[config.mk]
export PLATFORM = ihp-sg13g2
export DESIGN_NAME = regulator_obrotow
export DESIGN_NICKNAME = d
export VERILOG_FILES = /design/src/rtl/regulator_obrotow_pkg.sv /design/src/rtl/regulator_obrotow_dzielnik.sv /design/src/rtl/regulator_obrotow.sv
export SDC_FILE = /design/constraint.sdc
export NUM_CORES = 1
export LEC_CHECK = 0
export ABC_AREA = 1
export BUFFER_PORTS_ARGS = -buffer_cell sg13g2_buf_4
export CAP_MARGIN = 15
export CORE_MARGIN = 20
export CORE_UTILIZATION = 53
export DETAILED_ROUTE_END_ITERATION = 6
export MAX_ROUTING_LAYER = Metal4
export PLACE_DENSITY = 0.84
export SETUP_SLACK_MARGIN = 0.3
export SYNTH_ARGS = -nofsm -noshare
export SYNTH_HDL_FRONTEND = slang
export SYNTH_SLANG_ARGS = --single-unit
export TNS_END_PERCENT = 10
[constraint.sdc]
create_clock -name clk -period 4.39 [get_ports clk]
set_clock_uncertainty 0.2 [all_clocks]
set_input_delay 0.2195 -clock clk [delete_from_list [all_inputs] [get_ports clk]]
set_output_delay 0.2195 -clock clk [all_outputs]
set_load 0.02 [all_outputs]
[src/rtl/regulator_obrotow_pkg.sv]
// Shared constants for the rpm regulator: FSM encoding, stopped marker and datapath widths.
package regulator_pkg;

    localparam logic [1:0] ST_STOP    = 2'd0;
    localparam logic [1:0] ST_ROZRUCH = 2'd1;
    localparam logic [1:0] ST_PRACA   = 2'd2;

    localparam logic [8:0] TAKTOWANIE_STOP = 9'h1FF;
    localparam int         TAKTOWANIE_MAX  = 510;

    localparam int DZIELNA_W  = 12;
    localparam int DZIELNIK_W = 7;
    localparam int ILORAZ_W   = 12;
    localparam int TIMER_W    = 16;

    // 511 is reserved for "engine stopped", so running values top out at 510.
    function automatic logic [8:0] nasycenie(input logic [ILORAZ_W-1:0] iloraz);
        if (iloraz > ILORAZ_W'(TAKTOWANIE_MAX))
            return 9'(TAKTOWANIE_MAX);
        else
            return iloraz[8:0];
    endfunction

endpackage

[src/rtl/regulator_obrotow_dzielnik.sv]
// Restoring divider, one quotient bit per cycle; the first bit is resolved on the start edge
// so done is high 12 cycles after the start cycle.
module dzielnik_iteracyjny
    import regulator_pkg::*;
(
    input  logic                  clk,
    input  logic                  rst,
    input  logic                  i_start,
    input  logic                  i_abort,
    input  logic [DZIELNA_W-1:0]  i_dzielna,
    input  logic [DZIELNIK_W-1:0] i_dzielnik,
    output logic                  o_busy,
    output logic                  o_done,
    output logic [ILORAZ_W-1:0]   o_iloraz
);

    logic [DZIELNIK_W-1:0] r_rem;
    logic [DZIELNA_W-1:0]  r_q;
    logic [DZIELNIK_W-1:0] r_div;
    logic [3:0]            r_cnt;
    logic                  r_busy;
    logic                  r_done;

    logic [DZIELNIK_W-1:0] w_remIn;
    logic [DZIELNA_W-1:0]  w_qIn;
    logic [DZIELNIK_W-1:0] w_divIn;
    logic [DZIELNIK_W:0]   w_trial;
    logic                  w_ge;
    logic [DZIELNIK_W-1:0] w_remNext;
    logic [DZIELNA_W-1:0]  w_qNext;

    // r_q shifts dividend bits out at the top while quotient bits enter at the bottom.
    always_comb begin
        w_remIn   = r_busy ? r_rem : '0;
        w_qIn     = r_busy ? r_q   : i_dzielna;
        w_divIn   = r_busy ? r_div : i_dzielnik;
        w_trial   = {w_remIn, w_qIn[DZIELNA_W-1]};
        w_ge      = (w_trial >= {1'b0, w_divIn});
        w_remNext = w_ge ? DZIELNIK_W'(w_trial - {1'b0, w_divIn}) : w_trial[DZIELNIK_W-1:0];
        w_qNext   = {w_qIn[DZIELNA_W-2:0], w_ge};
    end

    always_ff @(posedge clk or posedge rst) begin
        if (rst) begin
            r_rem  <= '0;
            r_q    <= '0;
            r_div  <= '0;
            r_cnt  <= '0;
            r_busy <= 1'b0;
            r_done <= 1'b0;
        end else if (i_abort) begin
            r_busy <= 1'b0;
            r_done <= 1'b0;
        end else if (r_busy) begin
            r_rem  <= w_remNext;
            r_q    <= w_qNext;
            r_cnt  <= r_cnt - 4'd1;
            r_done <= (r_cnt == 4'd1);
            if (r_cnt == 4'd1)
                r_busy <= 1'b0;
        end else if (i_start) begin
            r_rem  <= w_remNext;
            r_q    <= w_qNext;
            r_div  <= i_dzielnik;
            r_cnt  <= 4'd11;
            r_busy <= 1'b1;
            r_done <= 1'b0;
        end else begin
            r_done <= 1'b0;
        end
    end

    assign o_busy   = r_busy;
    assign o_done   = r_done;
    assign o_iloraz = r_q;

endmodule

[src/rtl/regulator_obrotow.sv]
// Engine start/stop sequencer, setpoint handling and rpm ramp with cycles-per-degree conversion.
// Optional button debouncing is enabled by defining DEBOUNCE_EN.
module regulator_obrotow
    import regulator_pkg::*;
#(
    parameter int TAKTY_STALA   = 2550,
    parameter int RPM_MIN       = 6,
    parameter int RPM_MAX       = 60,
    parameter int RPM_ROZRUCH   = 5,
    parameter int CZAS_ROZRUCHU = 20000,
    parameter int OKRES_RAMPY   = 5000,
    parameter int KROK          = 2
)(
    input  logic       clk,
    input  logic       rst,
    input  logic       i_przycisk_gora,
    input  logic       i_przycisk_dol,
    input  logic       i_start_stop,
    output logic [6:0] o_rpm,
    output logic [8:0] o_taktowanie_na_stopien,
    output logic       o_sygnal_zmiany_rpm,
    output logic       o_rozruch
);

    logic [2:0] r_sync1;
    logic [2:0] r_sync2;
    logic [2:0] r_prev;
    logic [2:0] w_level;
    logic [2:0] w_edge;

    always_ff @(posedge clk or posedge rst) begin
        if (rst) begin
            r_sync1 <= '0;
            r_sync2 <= '0;
            r_prev  <= '0;
        end else begin
            r_sync1 <= {i_start_stop, i_przycisk_dol, i_przycisk_gora};
            r_sync2 <= r_sync1;
            r_prev  <= w_level;
        end
    end

`ifdef DEBOUNCE_EN
    logic [2:0]  r_stable;
    logic [15:0] r_dbCnt [3];

    // The debounced level flips only after the synchronised input disagrees for 2^16 cycles.
    always_ff @(posedge clk or posedge rst) begin
        if (rst) begin
            r_stable <= '0;
            for (int i = 0; i < 3; i++)
                r_dbCnt[i] <= '0;
        end else begin
            for (int i = 0; i < 3; i++) begin
                if (r_sync2[i] == r_stable[i]) begin
                    r_dbCnt[i] <= '0;
                end else if (r_dbCnt[i] == 16'hFFFF) begin
                    r_stable[i] <= r_sync2[i];
                    r_dbCnt[i]  <= '0;
                end else begin
                    r_dbCnt[i] <= r_dbCnt[i] + 16'd1;
                end
            end
        end
    end

    assign w_level = r_stable;
`else
    assign w_level = r_sync2;
`endif

    assign w_edge = w_level & ~r_prev;

    logic w_evGora;
    logic w_evDol;
    logic w_evSs;
    assign w_evGora = w_edge[0] & ~w_edge[1];
    assign w_evDol  = w_edge[1] & ~w_edge[0];
    assign w_evSs   = w_edge[2];

    logic [1:0]         r_stan;
    logic [6:0]         r_rpm;
    logic [8:0]         r_takt;
    logic               r_strobe;
    logic               r_rozruch;
    logic [6:0]         r_setpoint;
    logic [6:0]         r_cand;
    logic               r_divStart;
    logic [TIMER_W-1:0] r_timer;
    logic               r_crankCommitted;

    logic                w_busy;
    logic                w_done;
    logic [ILORAZ_W-1:0] w_iloraz;
    logic                w_stopEntry;
    logic                w_divIdle;
    logic [6:0]          w_spUp;
    logic [6:0]          w_spDown;

    assign w_stopEntry = w_evSs && (r_stan != ST_STOP);
    assign w_divIdle   = !w_busy && !w_done && !r_divStart;

    always_comb begin
        w_spUp   = 7'(RPM_MAX);
        w_spDown = 7'(RPM_MIN);
        if (int'(r_setpoint) + KROK <= RPM_MAX)
            w_spUp = 7'(int'(r_setpoint) + KROK);
        if (int'(r_setpoint) - KROK >= RPM_MIN)
            w_spDown = 7'(int'(r_setpoint) - KROK);
    end

    dzielnik_iteracyjny u_dzielnik (
        .clk        (clk),
        .rst        (rst),
        .i_start    (r_divStart),
        .i_abort    (w_stopEntry),
        .i_dzielna  (DZIELNA_W'(TAKTY_STALA)),
        .i_dzielnik (r_cand),
        .o_busy     (w_busy),
        .o_done     (w_done),
        .o_iloraz   (w_iloraz)
    );

    // r_timer counts the cranking hold in ROZRUCH and the ramp period in PRACA.
    always_ff @(posedge clk or posedge rst) begin
        if (rst) begin
            r_stan           <= ST_STOP;
            r_rpm            <= '0;
            r_takt           <= TAKTOWANIE_STOP;
            r_strobe         <= 1'b0;
            r_rozruch        <= 1'b0;
            r_setpoint       <= 7'(RPM_MIN);
            r_cand           <= '0;
            r_divStart       <= 1'b0;
            r_timer          <= '0;
            r_crankCommitted <= 1'b0;
        end else begin
            r_strobe   <= 1'b0;
            r_divStart <= 1'b0;
            if (w_stopEntry) begin
                r_stan           <= ST_STOP;
                r_rpm            <= '0;
                r_takt           <= TAKTOWANIE_STOP;
                r_strobe         <= 1'b1;
                r_rozruch        <= 1'b0;
                r_timer          <= '0;
                r_crankCommitted <= 1'b0;
            end else begin
                if (w_done) begin
                    r_rpm    <= r_cand;
                    r_takt   <= nasycenie(w_iloraz);
                    r_strobe <= 1'b1;
                end
                case (r_stan)
                    ST_STOP: begin
                        if (w_evSs) begin
                            r_stan           <= ST_ROZRUCH;
                            r_rozruch        <= 1'b1;
                            r_cand           <= 7'(RPM_ROZRUCH);
                            r_divStart       <= 1'b1;
                            r_timer          <= '0;
                            r_crankCommitted <= 1'b0;
                        end
                    end
                    ST_ROZRUCH: begin
                        if (w_done) begin
                            r_crankCommitted <= 1'b1;
                            r_timer          <= '0;
                        end else if (r_crankCommitted) begin
                            if (r_timer == TIMER_W'(CZAS_ROZRUCHU - 1)) begin
                                r_stan    <= ST_PRACA;
                                r_rozruch <= 1'b0;
                                r_timer   <= '0;
                            end else begin
                                r_timer <= r_timer + 1'b1;
                            end
                        end
                    end
                    ST_PRACA: begin
                        if (w_evGora)
                            r_setpoint <= w_spUp;
                        else if (w_evDol)
                            r_setpoint <= w_spDown;
                        if (r_timer == TIMER_W'(OKRES_RAMPY - 1)) begin
                            r_timer <= '0;
                            if ((r_rpm != r_setpoint) && w_divIdle) begin
                                r_cand     <= (r_rpm < r_setpoint) ? r_rpm + 7'd1 : r_rpm - 7'd1;
                                r_divStart <= 1'b1;
                            end
                        end else begin
                            r_timer <= r_timer + 1'b1;
                        end
                    end
                    default: r_stan <= ST_STOP;
                endcase
            end
        end
    end

    assign o_rpm                   = r_rpm;
    assign o_taktowanie_na_stopien = r_takt;
    assign o_sygnal_zmiany_rpm     = r_strobe;
    assign o_rozruch               = r_rozruch;

endmodule
==> impl_metrics.toml, run 1 <==
[status]
status = "finished with violations"
violations = "fanout limit"

[global_route]
grt_max_degree = 17
grt_usage_pct = 10.3
grt_pass1_wl_um = 24900
overflow = 0
grt_pass1_vias = 4135
antenna_found_initial = 0

[power]
p_per_area_mw_per_mm2 = 268
ir_drop_mv = 3.96
leakage_nw = 456
power_mw = 2.60

[logic_synthesis]
synth_top_area_cell = "dfrbpq_1"
syn_nets = 617
ys_seq_elements = 92
synth_commonest_cells = "dfrbpq_1 (92), inv_1 (91), nand2_1 (89)"
postSynthAreaPerCell_um2 = 14.5
synth_cell_types = 34
ys_seq_area_share_pct = 50.8
synth_most_common_cell = "dfrbpq_1"
ys.flop_type = "dfrbpq_1"
netlist_area_mm2 = 0.00887
ys_top_cells_by_area = "dfrbpq_1 (51%), nand2_1 (7.3%), o21ai_1 (6.7%)"
syn_inst = 612
ys_warn_count = 1
synth_top_cell_area_share_pct = 50.8

[cts]
root_buffer = "buf_4"
cts_tree = "done"
worstSkewPairLatency_ns = 0.34
postCtsSetupRepairBufs = 0
cts_buffer_depth = 2
clk_pin_slew_ns = 0.04
cts_max_level = 4
cts_sinks = 92
cts_buffers = 17

[placed_design]
place_congestion = 0.634
place_ws_ns = 2.15
place_area_mm2 = 0.00920
place_hpwl_um = 11300
place_inst = 647
io_buffers = 22

[route]
wl_metal4_um = 919
ant_nets = 0
wl_metal3_um = 6200
drc = 0
dr.pass1.iters = 5
wl_metal2_um = 7520
vias = 4218
wl_um = 14600
avgRoutedWirePerCell_um = 21.8
drtIter0Drc = 269
drt-vias-per-instance = 6.27

[worst_setup_path]
cp.required_ns = 4.42
endpoint_kind = "flip-flop"
critPathKind = "reg2reg"
worstPathMaxFanout = 8
startpoint_type = "flip-flop"
critPathArrivalTime_ns = 2.31

[floorplan]
core.rowCount = 33
dieHeight_um = 169
io_pins = 23
die_x_um = 169
die_area_mm2 = 0.0287
taps = 0
core-area_mm2 = 0.0161
initial_core_util_pct = 55.0

[sta]
slew_headroom_pct = 87.5
fin_crit_ns = 2.29
tightest_slew_ns = 0.313
timing.hold.ws_ns = 0.00118
grt_setup_unrepaired = "false"
finalSetupTns_ns = 0
setup_slack_ns = 2.10
fmax_mhz = 438
period_share_pct = 52.1
drv_fanout = 1
final_max_slew_viol_count = 0
final_hold_viol_count = 0
setup_viol = 0

[finish]
nFillCells = 828
final_nets = 676
diodes = 0
postLayoutCellArea_mm2 = 0.00970
syn_to_final_growth_pct = 9.39
post-route-util_pct = 60.2
drive_gt1_share_pct = 10.7
finalNonFillerCells = 673

[flow_run]
max_cap_violations = 0

[hold_path]
hold_class = "reg2reg"
[worst paths after layout]
check,startpoint,end,cells past startpoint,slack [ns]
worst max-delay path,u_dzielnik.o_busy,u_dzielnik.r_rem[3],19,2.10
worst min-delay path,r_sync1[2],r_sync2[2],0,0.001
max in group asynchronous,rst,r_cand[1],5,3.22
worst max register to register,u_dzielnik.o_busy,u_dzielnik.r_rem[3],19,2.10
worst min register to register,r_sync1[2],r_sync2[2],0,0.001
min in group asynchronous,rst,u_dzielnik.o_busy,2,0.02
[routing by layer]
layer	vias up	part of all wire, %	track usage [%]
Metal1	2173	-	-
Metal2	1873	51	19.6
Metal3	172	42	11.0
Metal4	0	6.3	0.0803
Metal5	-	0	-
[layout by cell type, fill, tap and decap left out]
| cell type | instances |
|---|---|
| dfrbpq_1 | 92 |
| nand2_1 | 89 |
| inv_2 | 4 |
| nand4_1 | 5 |
| buf_8 | 16 |
| and2_1 | 5 |
| buf_4 | 23 |
| nand2_2 | 16 |
| inv_1 | 95 |
| xor2_1 | 3 |
| buf_1 | 29 |
| dlygate4sd3_1 | 5 |
| o21ai_1 | 65 |
| nor3_1 | 21 |
| a221oi_1 | 2 |
| inv_4 | 1 |
| a22oi_1 | 5 |
| mux2_1 | 1 |
| inv_8 | 2 |
| nor2_2 | 4 |
| or3_1 | 1 |
| nor3_2 | 3 |
| and3_1 | 1 |
| nor2_1 | 78 |
| and2_2 | 1 |
| a21oi_1 | 26 |
| xnor2_1 | 7 |
| nor2b_1 | 7 |
| nand2b_1 | 4 |
| nand3b_1 | 4 |
| nor2b_2 | 2 |
| a21o_1 | 4 |
| nor4_1 | 10 |
| nand3_1 | 42 |
[flip-flops by register name (all words and copies together) (netlist names), 6 cells and up]
register and flops:
r_timer 16, u_dzielnik.o_iloraz 12, o_taktowanie_na_stopien 9, o_rpm 7, r_cand 7, u_dzielnik.r_div 7
u_dzielnik.r_rem 7, r_setpoint 6
[cell type report]
cell class	instances	area (um2)	share of cell area, %
clock buffer	17	392	4.04
clock inverter	4	21.8	0.225
inverter	98	572	5.89
multi-input combinational	406	3590	37.1
sequential	92	4510	46.5
timing repair buffer	56	611	6.30
[power by group]
group	internal (mW)	total, mW	switching [mW]
combinational	0.244	0.669	0.425
clock	0.278	0.482	0.204
sequential	1.38	1.45	0.0752
total	1.90	2.60	0.704
[logic make-up (layout without fill, tap and decap cells)]
family                 Yosys count  after routing  synth area share, %
AO/OA/AOI/OAI                  102            102                 10.8
XOR/XNOR                        10             10                 1.64
buffers and inverters          114            175                 8.62
flip-flops                      92             92                 50.8
multiplexers                     1              1                0.205
AND/OR/NAND/NOR                293            293                 27.9
[worst max-delay path, stage by stage (launching register included)]
cell,delay (ns)
dfrbpq_1,0.21
buf_1,0.23
buf_1,0.20
buf_1,0.19
o21ai_1,0.09
a22oi_1,0.13
nand2_1,0.10
nand2_2,0.06
nand2_2,0.05
nand2_2,0.04
nand2_2,0.05
nand2_2,0.04
nand2_2,0.05
nand2_1,0.05
nand2_2,0.05
buf_1,0.14
nand2_2,0.11
nand2_1,0.08
nand3_1,0.05
nand2_1,0.05
[repair_timing]
action,4_1_cts,5_1_grt
endpoints found under the setup margin,0,0
hold buffers,5,0
gates resized for setup,0,0
endpoints found under the hold margin,5,0
No activity file was read; power rests on OpenSTA's default activity.
==> run 2, diff against run 1 <==
clock period = 2.4 ns   (was 4.39 ns; I/O delays follow)
==> run 2 against run 1 <==
Compared with the run above: the run still ends with fanout limit unresolved; combinational power grew 82%; cell count grew 0.59%; flip-flop and latch count is the same; worst setup slack lost 1.7 ns; maximum frequency grew 17%; die area is the same; sequential share of layout area shrank 0.25 points; first-iteration DRC count shrank 23%; clock-buffer cell count is the same; hold slack gained 0.0061 ns; clock power grew 83%; non-clock buffer count grew 4; critical endpoint is now u_dzielnik.r_rem[5]; largest power group unchanged; highest routed layer unchanged.
==> impl_metrics.toml, run 2 (same netlist as run 1, synthesis figures left out) <==
[sta]
drv_fanout = 1
fin_crit_ns = 1.95
grt_setup_unrepaired = "false"
final_hold_viol_count = 0
setup_slack_ns = 0.446
finalSetupTns_ns = 0
slew_headroom_pct = 85.5
period_share_pct = 81.4
setup_viol = 0
tightest_slew_ns = 0.364
fmax_mhz = 512
final_max_slew_viol_count = 0

[worst_setup_path]
critPathKind = "reg2reg"
worstPathMaxFanout = 8
cp_common_cell = "nand2_2"
path_buf_inv = 5
endpoint_kind = "flip-flop"
cp_top_family = "simple AND/OR/NAND/NOR gates"
critPathArrivalTime_ns = 1.97
cp.required_ns = 2.42
crit_path_top_delay_cell = "dfrbpq_2"
cpPeakStageDelay_ns = 0.24
startpoint_type = "flip-flop"
path_cells = "buf_2, buf_2, buf_1, nand2_1, o21ai_1, o21ai_1, inv_1, nand2_2, nand2_2, nand2_2, nand2_1, nand2_2, buf_2, nand2_2, nand2_1, nand3_1, nand2_1"

[global_route]
grt_usage_pct = 10.2
antenna_found_initial = 0
grt_pass1_vias = 4289
grt_max_degree = 17
overflow = 0
grt_pass1_wl_um = 25000

[status]
violations = "fanout limit"
status = "finished with violations"

[cts]
clk_pin_slew_ns = 0.04
cts_sinks = 92
cts_tree = "done"
root_buffer = "buf_4"
cts_max_level = 4
cts_buffers = 17
postCtsSetupRepairBufs = 0
cts_buffer_depth = 2
worstSkewPairLatency_ns = 0.34

[floorplan]
io_pins = 23
core.rowCount = 33
initial_core_util_pct = 55.0
taps = 0
die_x_um = 169
dieHeight_um = 169
core-area_mm2 = 0.0161
die_area_mm2 = 0.0287

[power]
leakage_nw = 451
ir_drop_mv = 5.70
p_per_area_mw_per_mm2 = 488

[finish]
syn_to_final_growth_pct = 10.0
drive_gt1_share_pct = 11.4
final_nets = 680
largest_register = "r_timer"
final_common_cell = "inv_1"
diodes = 0
postLayoutCellArea_mm2 = 0.00975
largest_reg_flops = 16
layout_common_cells = "inv_1 (94), dfrbpq_1 (91), nand2_1 (89)"
post-route-util_pct = 60.6

[route]
drtIter0Drc = 206
vias = 4198
drc = 0
wl_um = 14700
ant_nets = 0
dr.pass1.iters = 5
drt-vias-per-instance = 6.20
avgRoutedWirePerCell_um = 21.8

[placed_design]
place_congestion = 0.633
place_area_mm2 = 0.00922
place_ws_ns = 0.279
io_buffers = 22
place_hpwl_um = 11200

[flow_run]
max_cap_violations = 0

[hold_path]
hold_class = "reg2reg"
-- run 2: cell types whose count changed in the layout (fill, tap and decap cells not counted), sizes merged --
cell,previous run,this run
buf,68,70
dlygate4sd3,5,7
-- run 2: power by group --
part	internal [mW]	switching (mW)
clock network	0.508	0.374
registers	2.52	0.138
logic	0.459	0.766
total	3.49	1.28
-- run 2: cell type report --
type	count	area, um2
Timing Repair Buffer	60	664
Fill cell	837	6350
Clock buffer	17	392
Inverter	98	573
Sequential cell	92	4510
Clock inverter	4	21.8
Multi-Input combinational cell	406	3590
-- run 2: layer usage --
metal,vias to the layer above,global-route usage (%),routed length (um)
Metal1,2184,-,-
Metal2,1874,18.4,7690
Metal3,140,11.5,6410
Metal4,0,0.321,647
Metal5,-,-,0
-- run 2: timing repair --
action                     4_1_cts  5_1_grt
resized for setup                2        2
hold buffers                     7        0
hold endpoints to repair         9        0
setup endpoints to repair        8        8
-- run 2: worst paths after layout --
check	startpoint	endpoint	slack (ns)	cells after the start
worst max-delay path	u_dzielnik.o_busy	u_dzielnik.r_rem[5]	0.45	17
worst min-delay path	r_sync2[1]	r_prev[1]	0.007	0
worst max register to register	u_dzielnik.o_busy	u_dzielnik.r_rem[5]	0.45	17
worst min register to register	r_sync2[1]	r_prev[1]	0.007	0
max in group asynchronous	rst	o_rpm[1]	1.12	6
min in group asynchronous	rst	o_rozruch	0.21	3
-- run 2: per-stage QoR --
stage | std cells | hold WS (ns) | power, mW
after global placement | 649 | -0.0137 | 3.80
after floorplan | 612 | -0.0478 | 3.58
after global routing | 677 | 0.0182 | 5.04
final | 677 | 0.00727 | 4.76
after detailed placement | 649 | -0.0122 | 3.87
after CTS | 677 | 0.00783 | 4.77
==> run 3, diff against run 2 <==
ABC_AREA = 0   (was 1)
PLACE_DENSITY = 0.83   (was 0.84)
clock period = 1.9 ns   (was 2.4 ns; I/O delays follow)
==> run 3 against run 2 <==
Compared with the run above: the flow still finishes with violations (fanout limit); flip-flop and latch count unchanged; register-to-register slack worse by 0.098 ns; global-route usage down 0.51 points; critical path type unchanged; critical endpoint unchanged; largest cell class unchanged; largest power group unchanged.
==> impl_metrics.toml, run 3 <==
[sta]
period_share_pct = 81.7
final_hold_viol_count = 0
setup_viol = 0
drv_fanout = 1
finalSetupTns_ns = 0
slew_headroom_pct = 84.1
setup_slack_ns = 0.348
fmax_mhz = 644
final_max_slew_viol_count = 0
grt_setup_unrepaired = "true"
tightest_slew_ns = 0.398
fin_crit_ns = 1.55
timing.hold.ws_ns = 0.0112

[placed_design]
place_ws_ns = 0.120
place_congestion = 0.581
place_hpwl_um = 10900
place_inst = 612
place_area_mm2 = 0.00952
io_buffers = 22

[floorplan]
dieHeight_um = 171
die_x_um = 171
taps = 0
io_pins = 23
core-area_mm2 = 0.0168
initial_core_util_pct = 54.3
die_area_mm2 = 0.0293
core.rowCount = 34

[status]
status = "finished with violations"
violations = "fanout limit"

[worst_setup_path]
critPathKind = "reg2reg"
worstPathMaxFanout = 4
critPathArrivalTime_ns = 1.55
crit_start = "u_dzielnik.r_rem[1]"
startpoint_type = "flip-flop"
cp.required_ns = 1.90
endpoint_kind = "flip-flop"
worstReg2RegStart = "u_dzielnik.r_rem[1]"

[cts]
clk_pin_slew_ns = 0.04
cts_tree = "done"
cts_max_level = 4
root_buffer = "buf_4"
cts_buffer_depth = 2
cts_sinks = 92
cts_buffers = 17
worstSkewPairLatency_ns = 0.33

[global_route]
grt_max_degree = 17
grt_pass1_wl_um = 24200
grtUsagemetal4_pct = 0
grt_pass1_vias = 4068
antenna_found_initial = 0
grt-busiest-layer = "Metal2"
metal2_usage_pct = 19.6
overflow = 0
grt_usage_pct = 9.73
grt.metal3_usage_pct = 9.59

[flow_run]
max_cap_violations = 0

[finish]
drive_gt1_share_pct = 10.4
largest_register = "r_timer"
finalNonFillerCells = 656
layout_common_cells = "dfrbpq_1 (88), buf_1 (60), o21ai_1 (56)"
largest_reg_flops = 16
final_common_cell = "dfrbpq_1"
final_nets = 659
postLayoutCellArea_mm2 = 0.0102
syn_to_final_growth_pct = 12.1
nFillCells = 832
post-route-util_pct = 60.8
diodes = 0

[power]
ir_drop_mv = 15.4
p_per_area_mw_per_mm2 = 580
net-switching-power_mw = 1.45
internal_power_mw = 4.49
combPwrFrac_pct = 25.6
seq_power_share_pct = 55.8
clock_power_share_pct = 18.6
leakage_nw = 478
power_mw = 5.94
swShare_pct = 24.4

[hold_path]
hold_class = "reg2reg"
hold_start = "r_sync1[2]"

[logic_synthesis]
syn_inst = 576
synth_top_cell_area_share_pct = 49.3
ys_seq_area_share_pct = 49.3
ys_top_cells_by_area = "dfrbpq_1 (49%), o21ai_1 (5.6%), nand2_1 (4.4%)"
synth-compound-area-share_pct = 12.5
synth_cell_types = 30
synthXorXnorAreaFrac_pct = 5.40
synth_comb_area_leader = "simple AND/OR/NAND/NOR gates"
ys.flop_type = "dfrbpq_1"
ys_seq_elements = 92
postSynthAreaPerCell_um2 = 15.9
synth_most_common_cell = "dfrbpq_1"
netlist_area_mm2 = 0.00914
syn_nets = 581
synth_commonest_cells = "dfrbpq_1 (92), o21ai_1 (56), nand2_1 (55)"
muxShareOfSynthArea_pct = 3.40
synth_top_area_cell = "dfrbpq_1"
ys_warn_count = 1
synth-simple-area-share_pct = 23.8

[route]
drt-vias-per-instance = 6.41
ant_nets = 0
wl_um = 14500
drtIter0Drc = 215
dr.pass1.iters = 4
avgRoutedWirePerCell_um = 22.2
drc = 0
vias = 4203
[run 3: worst max-delay path, cell delays in order (launching register included)]
cell      delay, ns
dfrbpq_1       0.23
xnor2_1        0.14
mux2_2         0.15
nand3_1        0.09
buf_1          0.12
a21o_1         0.16
xor2_1         0.11
a21o_1         0.13
o21ai_1        0.09
[run 3: cell families (layout without fill, tap and decap cells)]
kind of cell	count (synthesis)	in the layout
AOI/OAI and AO/OA	115	115
and+or+nand+nor	246	246
muxes	17	17
buffers and inverters	72	152
DFF	92	92
xor gates and xnor gates	34	34
[run 3: final cells by class]
type                    count  area, um2  area share, %
multi-input cells         412       4160           40.6
flip-flops and latches     92       4510           44.1
inverters                  34        187           1.82
clock inverters             4       21.8          0.213
repair buffers             97        967           9.44
clock buffers              17        392           3.83
[run 3: path summary, 6_finish.rpt]
check                                      end  slack (ns)  cells past startpoint
hold / removal                      r_sync2[2]        0.01                      0
setup reg to reg           u_dzielnik.r_rem[5]        0.35                      8
max in group asynchronous           r_timer[8]        0.82                      5
setup / recovery           u_dzielnik.r_rem[5]        0.35                      8
hold reg to reg                     r_sync2[2]        0.01                      0
min in group asynchronous  u_dzielnik.r_rem[1]        0.35                      4
[run 3: what timing repair did]
| item | CTS | global route |
|---|---|---|
| gates resized for setup | 1 | 15 |
| endpoints found under the setup margin | 13 | 27 |
| setup buffers | 7 | 9 |
| pin swaps | 3 | 10 |
| hold buffers | 6 | 1 |
| hold endpoints to repair | 10 | 1 |
[run 3: power groups by stage]
stage          logic [mW]  clock network, mW  registers, mW
3_5_place_dp         1.44                  0           3.33
2_1_floorplan        1.16                  0           3.27
6_report             1.52               1.10           3.31
4_1_cts              1.47               1.13           3.31
5_1_grt              1.68               1.20           3.34
3_3_place_gp         1.39                  0           3.32
[run 3: metal layers]
layer	vias up	wire (um)
Metal1	2164	-
Metal2	1879	8030
Metal3	160	5760
Metal4	0	742
Metal5	-	0
